**src/rtl/dual_lane_serializer.sv**
```systemverilog
// Two-lane MSB-first serializer: one (a, b) word pair per handshake, lane[0]=a, lane[1]=b,
// with frame/last markers, an optional idle gap between words and a completed-word counter.
module dual_lane_serializer #(
  parameter int unsigned WIDTH = 16,
  parameter int unsigned GAP   = 1
) (
  input  logic             clk,
  input  logic             rst,
  input  logic [WIDTH-1:0] a_data,
  input  logic [WIDTH-1:0] b_data,
  input  logic             in_valid,
  output logic             in_ready,
  output logic [1:0]       lane,
  output logic             frame,
  output logic             last,
  output logic             busy,
  output logic [15:0]      tx_count
);

  localparam int unsigned CNT_W    = $clog2(WIDTH);
  localparam int unsigned GAP_W    = (GAP > 1) ? $clog2(GAP) : 1;
  localparam int unsigned CNT_LAST = WIDTH - 1;
  localparam int unsigned CNT_PREV = WIDTH - 2;
  localparam int unsigned GAP_LAST = (GAP > 0) ? GAP - 1 : 0;
  localparam bit          HAS_GAP  = (GAP != 0);

  typedef enum logic [1:0] {
    ST_IDLE  = 2'd0,
    ST_SHIFT = 2'd1,
    ST_GAP   = 2'd2
  } state_t;

  state_t             state_q, state_d;
  logic [WIDTH-1:0]   a_sr_q, a_sr_d;
  logic [WIDTH-1:0]   b_sr_q, b_sr_d;
  logic [CNT_W-1:0]   bit_cnt_q, bit_cnt_d;
  logic [GAP_W-1:0]   gap_cnt_q, gap_cnt_d;
  logic [1:0]         lane_d;
  logic               frame_d;
  logic               last_d;
  logic               busy_d;
  logic [15:0]        tx_count_d;
  logic               on_lsb;
  logic               hs;
  logic               load;

  // LSB cycle of the current word is the only point where a gapless reload can happen
  assign on_lsb   = (state_q == ST_SHIFT) && (bit_cnt_q == CNT_W'(CNT_LAST));
  assign in_ready = !rst && ((state_q == ST_IDLE) || (!HAS_GAP && on_lsb));
  assign hs       = in_valid && in_ready;

  // Next-state and next-output logic
  always_comb begin
    state_d    = state_q;
    a_sr_d     = a_sr_q;
    b_sr_d     = b_sr_q;
    bit_cnt_d  = bit_cnt_q;
    gap_cnt_d  = gap_cnt_q;
    lane_d     = 2'b00;
    frame_d    = 1'b0;
    last_d     = 1'b0;
    tx_count_d = tx_count;
    load       = 1'b0;

    case (state_q)
      ST_IDLE: begin
        if (hs) load = 1'b1;
      end
      ST_SHIFT: begin
        if (on_lsb) begin
          tx_count_d = tx_count + 16'd1;
          if (HAS_GAP) begin
            state_d   = ST_GAP;
            gap_cnt_d = '0;
          end else if (hs) begin
            load = 1'b1;
          end else begin
            state_d = ST_IDLE;
          end
        end else begin
          // Present the next bit pair and advance the remaining bits
          lane_d    = {b_sr_q[WIDTH-1], a_sr_q[WIDTH-1]};
          a_sr_d    = {a_sr_q[WIDTH-2:0], 1'b0};
          b_sr_d    = {b_sr_q[WIDTH-2:0], 1'b0};
          bit_cnt_d = bit_cnt_q + CNT_W'(1);
          last_d    = (bit_cnt_q == CNT_W'(CNT_PREV));
        end
      end
      ST_GAP: begin
        if (gap_cnt_q == GAP_W'(GAP_LAST)) begin
          state_d = ST_IDLE;
        end else begin
          gap_cnt_d = gap_cnt_q + GAP_W'(1);
        end
      end
      default: begin
        state_d = ST_IDLE;
      end
    endcase

    // MSB goes straight to the lane register; the rest waits in the shift registers
    if (load) begin
      state_d   = ST_SHIFT;
      lane_d    = {b_data[WIDTH-1], a_data[WIDTH-1]};
      a_sr_d    = {a_data[WIDTH-2:0], 1'b0};
      b_sr_d    = {b_data[WIDTH-2:0], 1'b0};
      bit_cnt_d = '0;
      frame_d   = 1'b1;
    end

    busy_d = (state_d != ST_IDLE);
  end

  // State register
  always_ff @(posedge clk) begin
    if (rst) begin
      state_q <= ST_IDLE;
    end else begin
      state_q <= state_d;
    end
  end

  // Datapath and registered outputs
  always_ff @(posedge clk) begin
    if (rst) begin
      a_sr_q    <= '0;
      b_sr_q    <= '0;
      bit_cnt_q <= '0;
      gap_cnt_q <= '0;
      lane      <= 2'b00;
      frame     <= 1'b0;
      last      <= 1'b0;
      busy      <= 1'b0;
      tx_count  <= 16'd0;
    end else begin
      a_sr_q    <= a_sr_d;
      b_sr_q    <= b_sr_d;
      bit_cnt_q <= bit_cnt_d;
      gap_cnt_q <= gap_cnt_d;
      lane      <= lane_d;
      frame     <= frame_d;
      last      <= last_d;
      busy      <= busy_d;
      tx_count  <= tx_count_d;
    end
  end

endmodule

```
**config.mk**
```make
export PLATFORM = asap7
export DESIGN_NAME = dual_lane_serializer
export DESIGN_NICKNAME = d
export VERILOG_FILES = /design/src/rtl/dual_lane_serializer.sv
export SDC_FILE = /design/constraint.sdc
export NUM_CORES = 1
export LEC_CHECK = 0
export BUFFER_PORTS_ARGS = -buffer_cell BUFx2_ASAP7_75t_R
export CORE_ASPECT_RATIO = 1.4
export CORE_UTILIZATION = 38
export CORNER = BC
export DETAILED_ROUTE_END_ITERATION = 8
export SLEW_MARGIN = 25
export SYNTH_ARGS = -nofsm -noshare
export SYNTH_HDL_FRONTEND = slang
export SYNTH_SLANG_ARGS = --single-unit
```
**constraint.sdc**
```tcl
# times in ps, capacitances in fF
create_clock -name clk -period 210 [get_ports clk]
set_input_delay 63 -clock clk [delete_from_list [all_inputs] [get_ports clk]]
set_output_delay 63 -clock clk [all_outputs]
set_load 1 [all_outputs]
```
### Word level (Yosys, flattened, before mapping)

Index checks and enable logic that the tools add are counted.

| operators by class | value |
|---|---|
| add/sub/neg operators | 3 |
| equality and inequality tests | 6 |
| multiplexer cells | 19 |
| bitwise gates (word level) | 2 |
| reductions and logical operators | 14 |

Operators by type and width:

| cell | count |
|---|---|
| $mux W16 | 6 |
| $add A16 B1 Y16 const B | 1 |
| $mux W2 | 6 |
| $eq A4 B4 Y1 const B | 2 |
| $reduce_and A2 Y1 | 4 |
| $pmux W2 S3 | 1 |
| $reduce_bool A2 Y1 | 3 |
| $mux W1 | 5 |
| $add A4 B1 Y4 const B | 1 |
| $logic_and A1 B1 Y1 | 3 |
| $reduce_or A3 Y1 | 1 |
| $eq A2 B1 Y1 const B | 1 |
| $eq A2 B2 Y1 const B | 1 |
| $logic_not A2 Y1 | 1 |
| $ne A2 B1 Y1 const B | 1 |
| $ne A2 B2 Y1 const B | 1 |
| $not A1 Y1 | 2 |
| $pmux W1 S2 | 1 |
| $reduce_or A2 Y1 | 1 |
| $add A1 B1 Y1 const B | 1 |
| $logic_not A1 Y1 | 1 |

| word-level totals | value |
|---|---|
| bits in registers | 58 |
| bits of input ports | 35 |
| output and inout port bits | 22 |
| word-level logic and storage cells | 54 |

### Logic depth before layout (Yosys ltp)

Gate-level depths: netlist of run 1.

| depth | value |
|---|---|
| depth after elaboration | 7 |
| depth in mapped cells | 7 |
| depth with buffers taken out | 4 |

### Worst setup path after synthesis of run 1

Ideal clock, no wire load.

| path | value |
|---|---|
| path kind | input to register |
| start | in rst |
| end | reg a_sr_q[15] |
| library setup time | 13.9 ps |
| arrival time | 187.6 ps |
| data required time | 196.1 ps |
| setup slack | 8.5 ps |
| stages on the path | 6 |
| buffers on the path | 2 |
| path through | INVx1 > AND4x1 > BUFx2 > BUFx2 > AOI22x1 > AOI21x1 |

| between the ends | value |
|---|---|
| cells in the longest elaborated chain, start to end | 7 |
| elaborated cells between the ends (all ways) | 9 |
| classes of those cells | eq/ne: 1; mux: 3; reduce/logical: 5 |

RTL lines:

| item | RTL line | text |
|---|---|---|
| from (decl) | 8 | `input logic rst,` |
| $logic_not A1 Y1 | 49 | `assign in_ready = !rst && ((state_q == ST_IDLE) \|\| (!HAS_GAP && on_lsb));` |
| $logic_and A1 B1 Y1 | 49 |  |
| $logic_and A1 B1 Y1 | 50 | `assign hs = in_valid && in_ready;` |
| $mux W1 | 67 | `if (hs) load = 1'b1;` |
| $mux W1 | 65 | `case (state_q)` |
| $ne A2 B1 Y1 (no line) or $reduce_bool A2 Y1 (tied branches) | - |  |
| $reduce_and A2 Y1 (no line) | - |  |
| to (signal assigned) | 136 | `a_sr_q <= a_sr_d;` |
| to (decl) | 34 | `logic [WIDTH-1:0] a_sr_q, a_sr_d;` |

Several ways; a longest one is shown, not always the timed one.
A chain may end at the register's enable or synchronous reset.

### Worst setup path in the final report of run 1

| path | value |
|---|---|
| start | reg state_q[0] |
| end | out in_ready |

| between the ends | value |
|---|---|
| cells in the longest elaborated chain, start to end | 2 |

RTL lines:

| item | RTL line | text |
|---|---|---|
| from (decl) | 33 | `state_t state_q, state_d;` |
| from (signal assigned) | 119 | `state_q <= state_d;` |
| $logic_not A2 Y1 | 49 |  |
| $logic_and A1 B1 Y1 | 49 |  |
| to (decl) | 12 | `output logic in_ready,` |

Every way passes these cells.

==> results of run 1 <==
-- metrics by stage --
step / utilization / hold WS (ps) / std cells
6_report: 0.463 / 31.7 / 475
4_1_cts: 0.463 / 30.2 / 475
3_5_place_dp: 0.449 / 44.4 / 459
3_3_place_gp: 0.449 / 44.2 / 459
2_1_floorplan: - / 41.2 / 319
5_1_grt: 0.463 / 29.5 / 475
-- flip-flops by register name, summed over array words and instances (netlist names) --
| signal | cells |
|---|---|
| tx_count | 16 |
| bit_cnt_q | 4 |
| state_q | 2 |
| frame | 1 |
| last | 1 |
| lane | 2 |
| a_sr_q | 15 |
| b_sr_q | 15 |
| busy | 1 |
-- per-layer routing --
layer	GRT usage	vias to the layer above	part of all wire
M7	0	-	0
M6	0	0	0
M5	0.0331	0	0.046
M4	0.0246	32	0.093
M3	0.115	128	0.47
M2	0.131	1505	0.39
M1	-	1223	-
-- worst min path at each step --
stage                              end  slack [ps]  cells after the start
final                       b_sr_q[14]          32                      3
after global routing         a_sr_q[6]          30                      3
after CTS                   a_sr_q[11]          30                      3
after detailed placement     a_sr_q[8]          44                      2
after global placement     tx_count[4]          44                      1
after floorplan           tx_count[12]          41                      1
-- cells in the mapped netlist --
cell	instances
INVx1	58
DFFHQNx1	57
OR3x1	37
AOI21x1	32
AOI22x1	28
BUFx2	16
AND3x1	12
OR4x1	12
NOR2x1	9
NAND2x1	7
OR2x2	6
BUFx3	5
OAI21x1	5
AND2x2	4
OA21x2	4
OR5x1	4
AND5x1	3
BUFx6f	3
AND4x1	2
AO21x1	2
AO31x2	2
AO32x1	2
AOI211x1	2
AOI221x1	2
NOR3x1	2
OA211x2	2
XNOR2x2	1
-- power by group --
part	leakage [nW]	switching, mW	internal (mW)
Sequential	9.34	0.00828	0.429
Combinational	18.6	0.0656	0.0478
Clock	1.06	0.163	0.131
Total	29.0	0.237	0.608
-- cells by family (layout without fill, tap and decap cells) --
logic type | Yosys count | count (layout) | synth area share
XOR/XNOR | 1 | 1 | 0.00390
AND/OR/NAND/NOR | 98 | 98 | 0.222
flip-flops | 57 | 57 | 0.404
buffers and inverters | 82 | 148 | 0.111
AO/OA/AOI/OAI | 81 | 81 | 0.259
-- layout make-up --
cell class | count | area, µm² | share of cell area
Clock inverter | 5 | 0.365 | 0.00741
Inverter | 58 | 2.54 | 0.0516
Multi-Input combinational cell | 180 | 20.0 | 0.406
Tap cell | 90 | 2.62 | 0.0533
Clock buffer | 11 | 1.11 | 0.0225
Timing Repair Buffer | 74 | 5.95 | 0.121
Sequential cell | 57 | 16.6 | 0.338
-- tightest hold or removal path, delay by kind of cell --
| family | cells | cell delay [ps] |
|---|---|---|
| compound gates | 2 | 15 |
| buf+inv | 1 | 11 |
==> qor.json, run 1 <==
{
  "power.leakage_nw": 29.0,
  "postPlaceCellArea_um2": 47.7,
  "critPathKind": "flip-flop to primary output",
  "crit_path_top_delay_cell": "DFFHQNx1",
  "slew_at_the_pin_closest_to_its_max_slew_limit_ps": 89.2,
  "number_of_global_route_vias_before_repair": 2872,
  "number_of_clock_buffers_inserted_by_tritoncts": 9,
  "clk_root_buffer_cell": "BUFx4",
  "synth.distinct_cells": 27,
  "rsz0062_at_grt": "no",
  "number_of_nets_in_the_synthesized_netlist": 354,
  "run_status": "finished, final reports clean",
  "worst_hold_path_type": "primary input to flip-flop",
  "grt_overflow_total": 0,
  "finish.net_count": 415,
  "max_ir_drop_vdd_mv": 3.36,
  "max_freq_ghz": 4.99,
  "vias": 2888,
  "postCtsHoldBufs": 0,
  "mostFrequentLayoutCells": "INVx1, DFFHQNx1, BUFx2",
  "grt_pass1_wl_mm": 1.23,
  "numPortBuffers": 56,
  "layout-area-overhead-vs-synth_pct": 19.5,
  "final_period_minus_worst_setup_slack_ps": 200,
  "drt-m2-wl_um": 289,
  "clk_latency_ps": 45,
  "worstSetupPathDepth": 3,
  "netlist_instances": 319,
  "final_common_cell": "INVx1",
  "post-route-cell-area_um2": 49.2,
  "ff2ff_setup_slack_ps": 11,
  "grtUsageTotal": 0.0617,
  "worst_clock_skew_ps": 2.56,
  "final_layout_size_suffix_gt1_frac": 0.288,
  "post-place-ws_ps": 7.05,
  "routed-wl-m4_um": 68,
  "critical_path.max_stage_delay_ps": 40,
  "buf_inv_on_cp": 2,
  "finalWeightedCongestion": 0.527,
  "fin_ws_ps": 9.58,
  "maxCapViolations": 0,
  "totalNegativeSetupSlack_ps": 0,
  "finalSetupViolations": 0,
  "critical_path_cell_by_cell": "BUFx3, AND3x1, BUFx2",
  "clock_sink_count": 57,
  "cts_setup_buffers": 0,
  "die_x_um": 10.8,
  "layout.filler_cells": 618,
  "yosys-top-cells-area": "DFFHQNx1, AOI22x1, AOI21x1, OR3x1, INVx1",
  "antenna_cells": 0,
  "pin_count_of_the_biggest_net_entering_global_routing": 39,
  "powerDensity_nw_per_um2": 17200,
  "worst_r2r_path_depth": 5,
  "core_region_um2": 106,
  "netlist_area_um2": 41.2,
  "fp.dieArea_um2": 155,
  "yosysTopAreaCell": "DFFHQNx1",
  "critPathCapture": "in_ready",
  "maxSlewHeadroom": 0.721,
  "post-dp-hpwl_um": 541,
  "drcViolationCount": 0,
  "dr.first_iter.drc_count": 45,
  "die_h_um": 14.3,
  "worst_ep_required_time_ps": 147,
  "maxSlewViolCount": 0,
  "cts_tree": "built",
  "rows": 45,
  "cp.arrival_ps": 137,
  "postRouteAntennaNets": 0,
  "timing.hold.worst.start": "b_data[13]",
  "synth_top_cell_area_share": 0.404,
  "critical-path-top-delay-family": "flip-flops",
  "synth_seq_area_share": 0.404,
  "drt_first_pass_iters": 4,
  "wl_m3_um": 342,
  "cp_capture_type": "primary output",
  "worst_setup_path_start": "state_q[0]",
  "starting_density_of_the_core": 0.387,
  "totalWireLength_um": 733,
  "r2r_end": "b_sr_q[3]",
  "post_cts_resized": 0,
  "ctsLongestPathBuffers": 2,
  "post-route-period-util": 0.954,
  "cts_htree_levels": 3,
  "avgSynthCellArea_um2": 0.129,
  "setup.worst_path.start_class": "flip-flop",
  "crit_fanout": 6,
  "io-pin-count": 57,
  "routedWlPerCell_um": 1.54,
  "post_drt_via_cell_ratio": 6.08,
  "synth.ff_latch_count": 57,
  "launching_point_of_the_worst_reg2reg_path": "bit_cnt_q[0]",
  "final_hold_violating_endpoints": 0,
  "yosys_warnings": 1,
  "power.total_uw": 845,
  "cts.clk_slew.worst_paths_ps": 16
}
No activity file was read; power rests on OpenSTA's default activity.
==> run 2: changes to the inputs <==
--- a/config.mk
+++ b/config.mk
@@ -10,4 +10,5 @@
 export CORE_UTILIZATION = 38
 export CORNER = BC
+export CTS_CLUSTER_SIZE = 20
 export DETAILED_ROUTE_END_ITERATION = 8
 export SLEW_MARGIN = 25
==> constraint.sdc (replaced) <==
# times in ps, capacitances in fF
create_clock -name clk -period 165 [get_ports clk]
set_input_delay 49.5 -clock clk [delete_from_list [all_inputs] [get_ports clk]]
set_output_delay 49.5 -clock clk [all_outputs]
set_load 0.5 [all_outputs]
==> qor.json, run 2 (synthesis gave the netlist of run 1 again) <==
{
  "final_layout_size_suffix_gt1_frac": 0.462,
  "slew_at_the_pin_closest_to_its_max_slew_limit_ps": 72.4,
  "worst_clock_skew_ps": 2.40,
  "critical_path_cell_by_cell": "OR4x1, BUFx3, OR4x1, BUFx6f, OR4x1, AND3x1",
  "buf_inv_on_cp": 2,
  "ctsLongestPathBuffers": 2,
  "pin_count_of_the_biggest_net_entering_global_routing": 25,
  "critPathKind": "flip-flop to flip-flop",
  "cts_htree_levels": 3,
  "maxSlewViolCount": 0,
  "largest_register_ff_count": 16,
  "layout.filler_cells": 583,
  "clk_latency_ps": 46,
  "fin_ws_ps": -16.5,
  "post-route-period-util": 1.10,
  "violations": "negative setup slack",
  "cp.arrival_ps": 225,
  "number_of_clock_buffers_inserted_by_tritoncts": 9,
  "number_of_global_route_vias_before_repair": 3380,
  "core_region_um2": 106,
  "final_common_cell": "BUFx3",
  "postRouteAntennaNets": 0,
  "postCtsHoldBufs": 0,
  "grt_overflow_total": 0,
  "finalWeightedCongestion": 0.540,
  "cp_capture_type": "flip-flop",
  "timing.critical_path.mode_cell": "OR4x1",
  "antenna_cells": 0,
  "final_period_minus_worst_setup_slack_ps": 181,
  "numPortBuffers": 56,
  "finish.net_count": 508,
  "io-pin-count": 57,
  "grt_pass1_wl_mm": 1.49,
  "critical_path.max_stage_delay_ps": 39,
  "registers.top_by_ff_count": "tx_count",
  "clk_root_buffer_cell": "BUFx4",
  "dr.first_iter.drc_count": 60,
  "power.total_mw": 1.18,
  "finalSetupViolations": 50,
  "worst_hold_path_type": "primary input to flip-flop",
  "rsz0062_at_grt": "yes",
  "vias": 3423,
  "biggestRegsByFlops": "tx_count: 16 flops, a_sr_q: 15 flops, b_sr_q: 15 flops",
  "fp.dieArea_um2": 155,
  "drt_first_pass_iters": 4,
  "wl_m3_um": 484,
  "die_x_um": 10.8,
  "routedWlPerCell_um": 1.60,
  "max_freq_ghz": 5.51,
  "maxSlewHeadroom": 0.774,
  "routed-wl-m4_um": 68,
  "cts_tree": "built",
  "post_drt_via_cell_ratio": 6.03,
  "crit_path_top_delay_cell": "DFFHQNx1",
  "post-dp-hpwl_um": 596,
  "power.leakage_nw": 44.4,
  "clock_sink_count": 57,
  "finalCoreUtilization": 0.564,
  "mostFrequentLayoutCells": "BUFx3, DFFHQNx1, INVx1",
  "post-route-cell-area_um2": 59.9,
  "drcViolationCount": 0,
  "worst_ep_required_time_ps": 208,
  "grtUsageTotal": 0.0766,
  "maxCapViolations": 0,
  "run_status": "finished, violations left",
  "postPlaceCellArea_um2": 50.8,
  "layout-area-overhead-vs-synth_pct": 45.5,
  "cts.clk_slew.worst_paths_ps": 15,
  "max_ir_drop_vdd_mv": 4.77,
  "setup.worst_path.start_class": "flip-flop",
  "drt-m2-wl_um": 316,
  "totalWireLength_um": 909,
  "final_hold_violating_endpoints": 0,
  "powerDensity_nw_per_um2": 19700,
  "critical-path-top-delay-family": "simple AND/OR/NAND/NOR gates",
  "placedCellCount": 490,
  "starting_density_of_the_core": 0.387,
  "hold_ws_ps": 17.7,
  "die_h_um": 14.3,
  "rows": 45,
  "post_layout_nonfiller_instances": 568,
  "crit_fanout": 5
}
==> run 2: cell types whose count changed in the layout (fill, tap and decap cells not counted), sizes merged <==
cell,delta
INV,-4
BUF,+97
==> run 2: worst register-to-register path, stage by stage (launching register included) <==
cell	delay, ps
DFFHQNx1	39
OR4x1	37
BUFx3	18
OR4x1	29
BUFx6f	17
OR4x1	26
AND3x1	13
==> run 2: what timing repair did <==
action,4_1_cts,5_1_grt
cloned,6,0
setup endpoints to repair,54,61
gates resized for setup,49,8
pin swaps,28,16
setup buffers,48,10
hold endpoints to repair,0,0
==> run 2: final timing paths <==
| check | start | end | slack [ps] | cells past startpoint |
|---|---|---|---|---|
| max | bit_cnt_q[0] | tx_count[11] | -16 | 6 |
| min | b_data[4] | b_sr_q[5] | 18 | 3 |
| max reg2reg | bit_cnt_q[0] | tx_count[11] | -16 | 6 |
| min reg2reg | a_sr_q[6] | a_sr_q[7] | 45 | 3 |
==> run 2: layout make-up <==
class	count	area (µm²)	area share
multi-input cells	180	20.4	0.340
repair buffers	167	15.8	0.264
clock buffers	15	1.65	0.0275
well taps	90	2.62	0.0438
inverters	58	2.74	0.0458
flip-flops and latches	57	16.6	0.278
clock inverters	1	0.0729	0.00122
==> run 2: where the power goes <==
group | internal, mW | leakage (nW) | switching (mW)
Clock | 0.232 | 1.31 | 0.197
Combinational | 0.0974 | 33.7 | 0.0967
Sequential | 0.546 | 9.39 | 0.00972
==> run 2: per-layer routing <==
metal | vias up | GRT usage
M4 | 41 | 0.0221
M6 | 0 | 0
M1 | 1409 | -
M3 | 131 | 0.162
M2 | 1840 | 0.151
M7 | - | 0
M5 | 2 | 0.0367
==> run 2: through the flow <==
stage                     worst slack (ps)  TNS, ps
after global routing                 -21.8     -728
after detailed placement             -11.4     -341
after global placement               -10.4     -302
final                                -16.5     -436
after floorplan                      -25.1     -496
after CTS                            -17.5     -423
==> run 3: changes to the inputs <==
Settings changed: CTS_BUF_LIST set to BUFx8_ASAP7_75t_R.
==> qor.json, run 3 (synthesis gave the netlist of run 1 again) <==
{
  "number_of_global_route_vias_before_repair": 3193,
  "fp.dieArea_um2": 155,
  "mostFrequentLayoutCells": "BUFx3, DFFHQNx1, INVx1",
  "rows": 45,
  "maxCapViolations": 0,
  "antenna_cells": 0,
  "cts_htree_levels": 3,
  "post-route-period-util": 1.08,
  "clk_root_buffer_cell": "BUFx8",
  "final_layout_size_suffix_gt1_frac": 0.409,
  "registers.top_by_ff_count": "tx_count",
  "finish.net_count": 473,
  "grtUsageTotal": 0.0695,
  "routed-wl-m4_um": 70,
  "post-place-ws_ps": -11.4,
  "totalWireLength_um": 826,
  "cts_tree": "built",
  "critPathKind": "flip-flop to flip-flop",
  "finalCoreUtilization": 0.528,
  "finalWeightedCongestion": 0.540,
  "run_status": "finished, violations left",
  "slew_at_the_pin_closest_to_its_max_slew_limit_ps": 75.0,
  "grt_pass1_wl_mm": 1.37,
  "finalSetupViolations": 37,
  "violations": "negative setup slack",
  "vias": 3226,
  "placedCellCount": 490,
  "ctsLongestPathBuffers": 2,
  "setup.worst_path.start_class": "flip-flop",
  "number_of_clock_buffers_inserted_by_tritoncts": 9,
  "power.total_mw": 1.25,
  "crit_fanout": 27,
  "drt_first_pass_iters": 3,
  "final_hold_violating_endpoints": 0,
  "cp.arrival_ps": 206,
  "numPortBuffers": 56,
  "final_common_cell": "BUFx3",
  "grt_overflow_total": 0,
  "cp_capture_type": "flip-flop",
  "powerDensity_nw_per_um2": 22400,
  "clock_sink_count": 57,
  "io-pin-count": 57,
  "post-dp-hpwl_um": 596,
  "die_x_um": 10.8,
  "worst_ep_required_time_ps": 193,
  "post_drt_via_cell_ratio": 6.05,
  "maxSlewViolCount": 0,
  "starting_density_of_the_core": 0.387,
  "largest_register_ff_count": 16,
  "rsz0062_at_grt": "yes",
  "pin_count_of_the_biggest_net_entering_global_routing": 28,
  "maxSlewHeadroom": 0.766,
  "postRouteAntennaNets": 0,
  "core_region_um2": 106,
  "layout-area-overhead-vs-synth_pct": 36.3,
  "drt-m2-wl_um": 297,
  "max_freq_ghz": 5.60,
  "layout.filler_cells": 597,
  "drcViolationCount": 0,
  "power.leakage_nw": 39.8,
  "cts.clk_slew.worst_paths_ps": 11,
  "clk_latency_ps": 39,
  "post_layout_nonfiller_instances": 533,
  "final_period_minus_worst_setup_slack_ps": 179,
  "dr.first_iter.drc_count": 65,
  "worst_clock_skew_ps": 1.81,
  "routedWlPerCell_um": 1.55,
  "postCtsHoldBufs": 0,
  "biggestRegsByFlops": "tx_count: 16 flops, a_sr_q: 15 flops, b_sr_q: 15 flops",
  "max_ir_drop_vdd_mv": 6.54,
  "fin_ws_ps": -13.6,
  "wl_m3_um": 422,
  "totalNegativeSetupSlack_ps": -270,
  "worst_hold_path_type": "primary input to flip-flop",
  "die_h_um": 14.3
}
-- run 3: changes by cell type in the layout (fill, tap and decap cells not counted), moves of 3 or more --
cell | previous run | this run
BUFx4 | 9 | 0
BUFx8 | 0 | 12
BUFx3 | 104 | 72
BUFx4f | 5 | 0
BUFx2 | 43 | 49
BUFx12f | 5 | 0
INVx1 | 46 | 52
BUFx6f | 15 | 10
INVx2 | 10 | 7
-- run 3: per-layer routing --
metal,track usage,vias up,share of wire
M7,0,-,0
M2,0.139,1732,0.36
M1,-,1339,-
M6,0,0,0
M5,0.0302,0,0.042
M3,0.141,121,0.51
M4,0.0286,34,0.085
-- run 3: report_power, final --
part | switching [mW] | leakage [nW] | internal, mW
Combinational | 0.0875 | 28.4 | 0.0682
Sequential | 0.00966 | 9.39 | 0.549
Clock | 0.207 | 1.94 | 0.334
Total | 0.304 | 39.8 | 0.951
-- run 3: repair_timing --
| item | in CTS | in global routing |
|---|---|---|
| endpoints found under the setup margin | 46 | 56 |
| resized for setup | 12 | 13 |
| setup buffers | 21 | 6 |
| cloned | 1 | 0 |
| pin swaps | 16 | 8 |
-- run 3: final timing paths --
check,from,to,slack (ps),cells after the start
setup / recovery,bit_cnt_q[1],a_sr_q[6],-14,5
hold / removal,a_data[11],a_sr_q[12],25,3
hold reg to reg,a_sr_q[9],a_sr_q[9],46,2
setup reg to reg,bit_cnt_q[1],a_sr_q[6],-14,5
-- run 3: through the flow --
step / cell area (µm²) / hold slack (ps)
6_report: 56.1 / 25.2
5_1_grt: 56.1 / 23.7
4_1_cts: 55.4 / 24.2
3_5_place_dp: 50.8 / 45.6
3_3_place_gp: 50.8 / 45.6
2_1_floorplan: 42.1 / 41.2
-- run 3: cell type report --
type / count / area, µm² / area share
clock inverters: 4 / 0.219 / 0.00390
repair buffers: 132 / 11.5 / 0.206
clock buffers: 12 / 2.10 / 0.0374
inverters: 58 / 2.68 / 0.0478
multi-input cells: 180 / 20.3 / 0.362
well taps: 90 / 2.62 / 0.0468
flip-flops and latches: 57 / 16.6 / 0.297
-- run 3: critical path: stages (launching register included) --
cell and delay, ps:
DFFHQNx1 39, OR4x1 36, AND3x2 24, BUFx10 23, OR3x1 27, AOI21x1 9
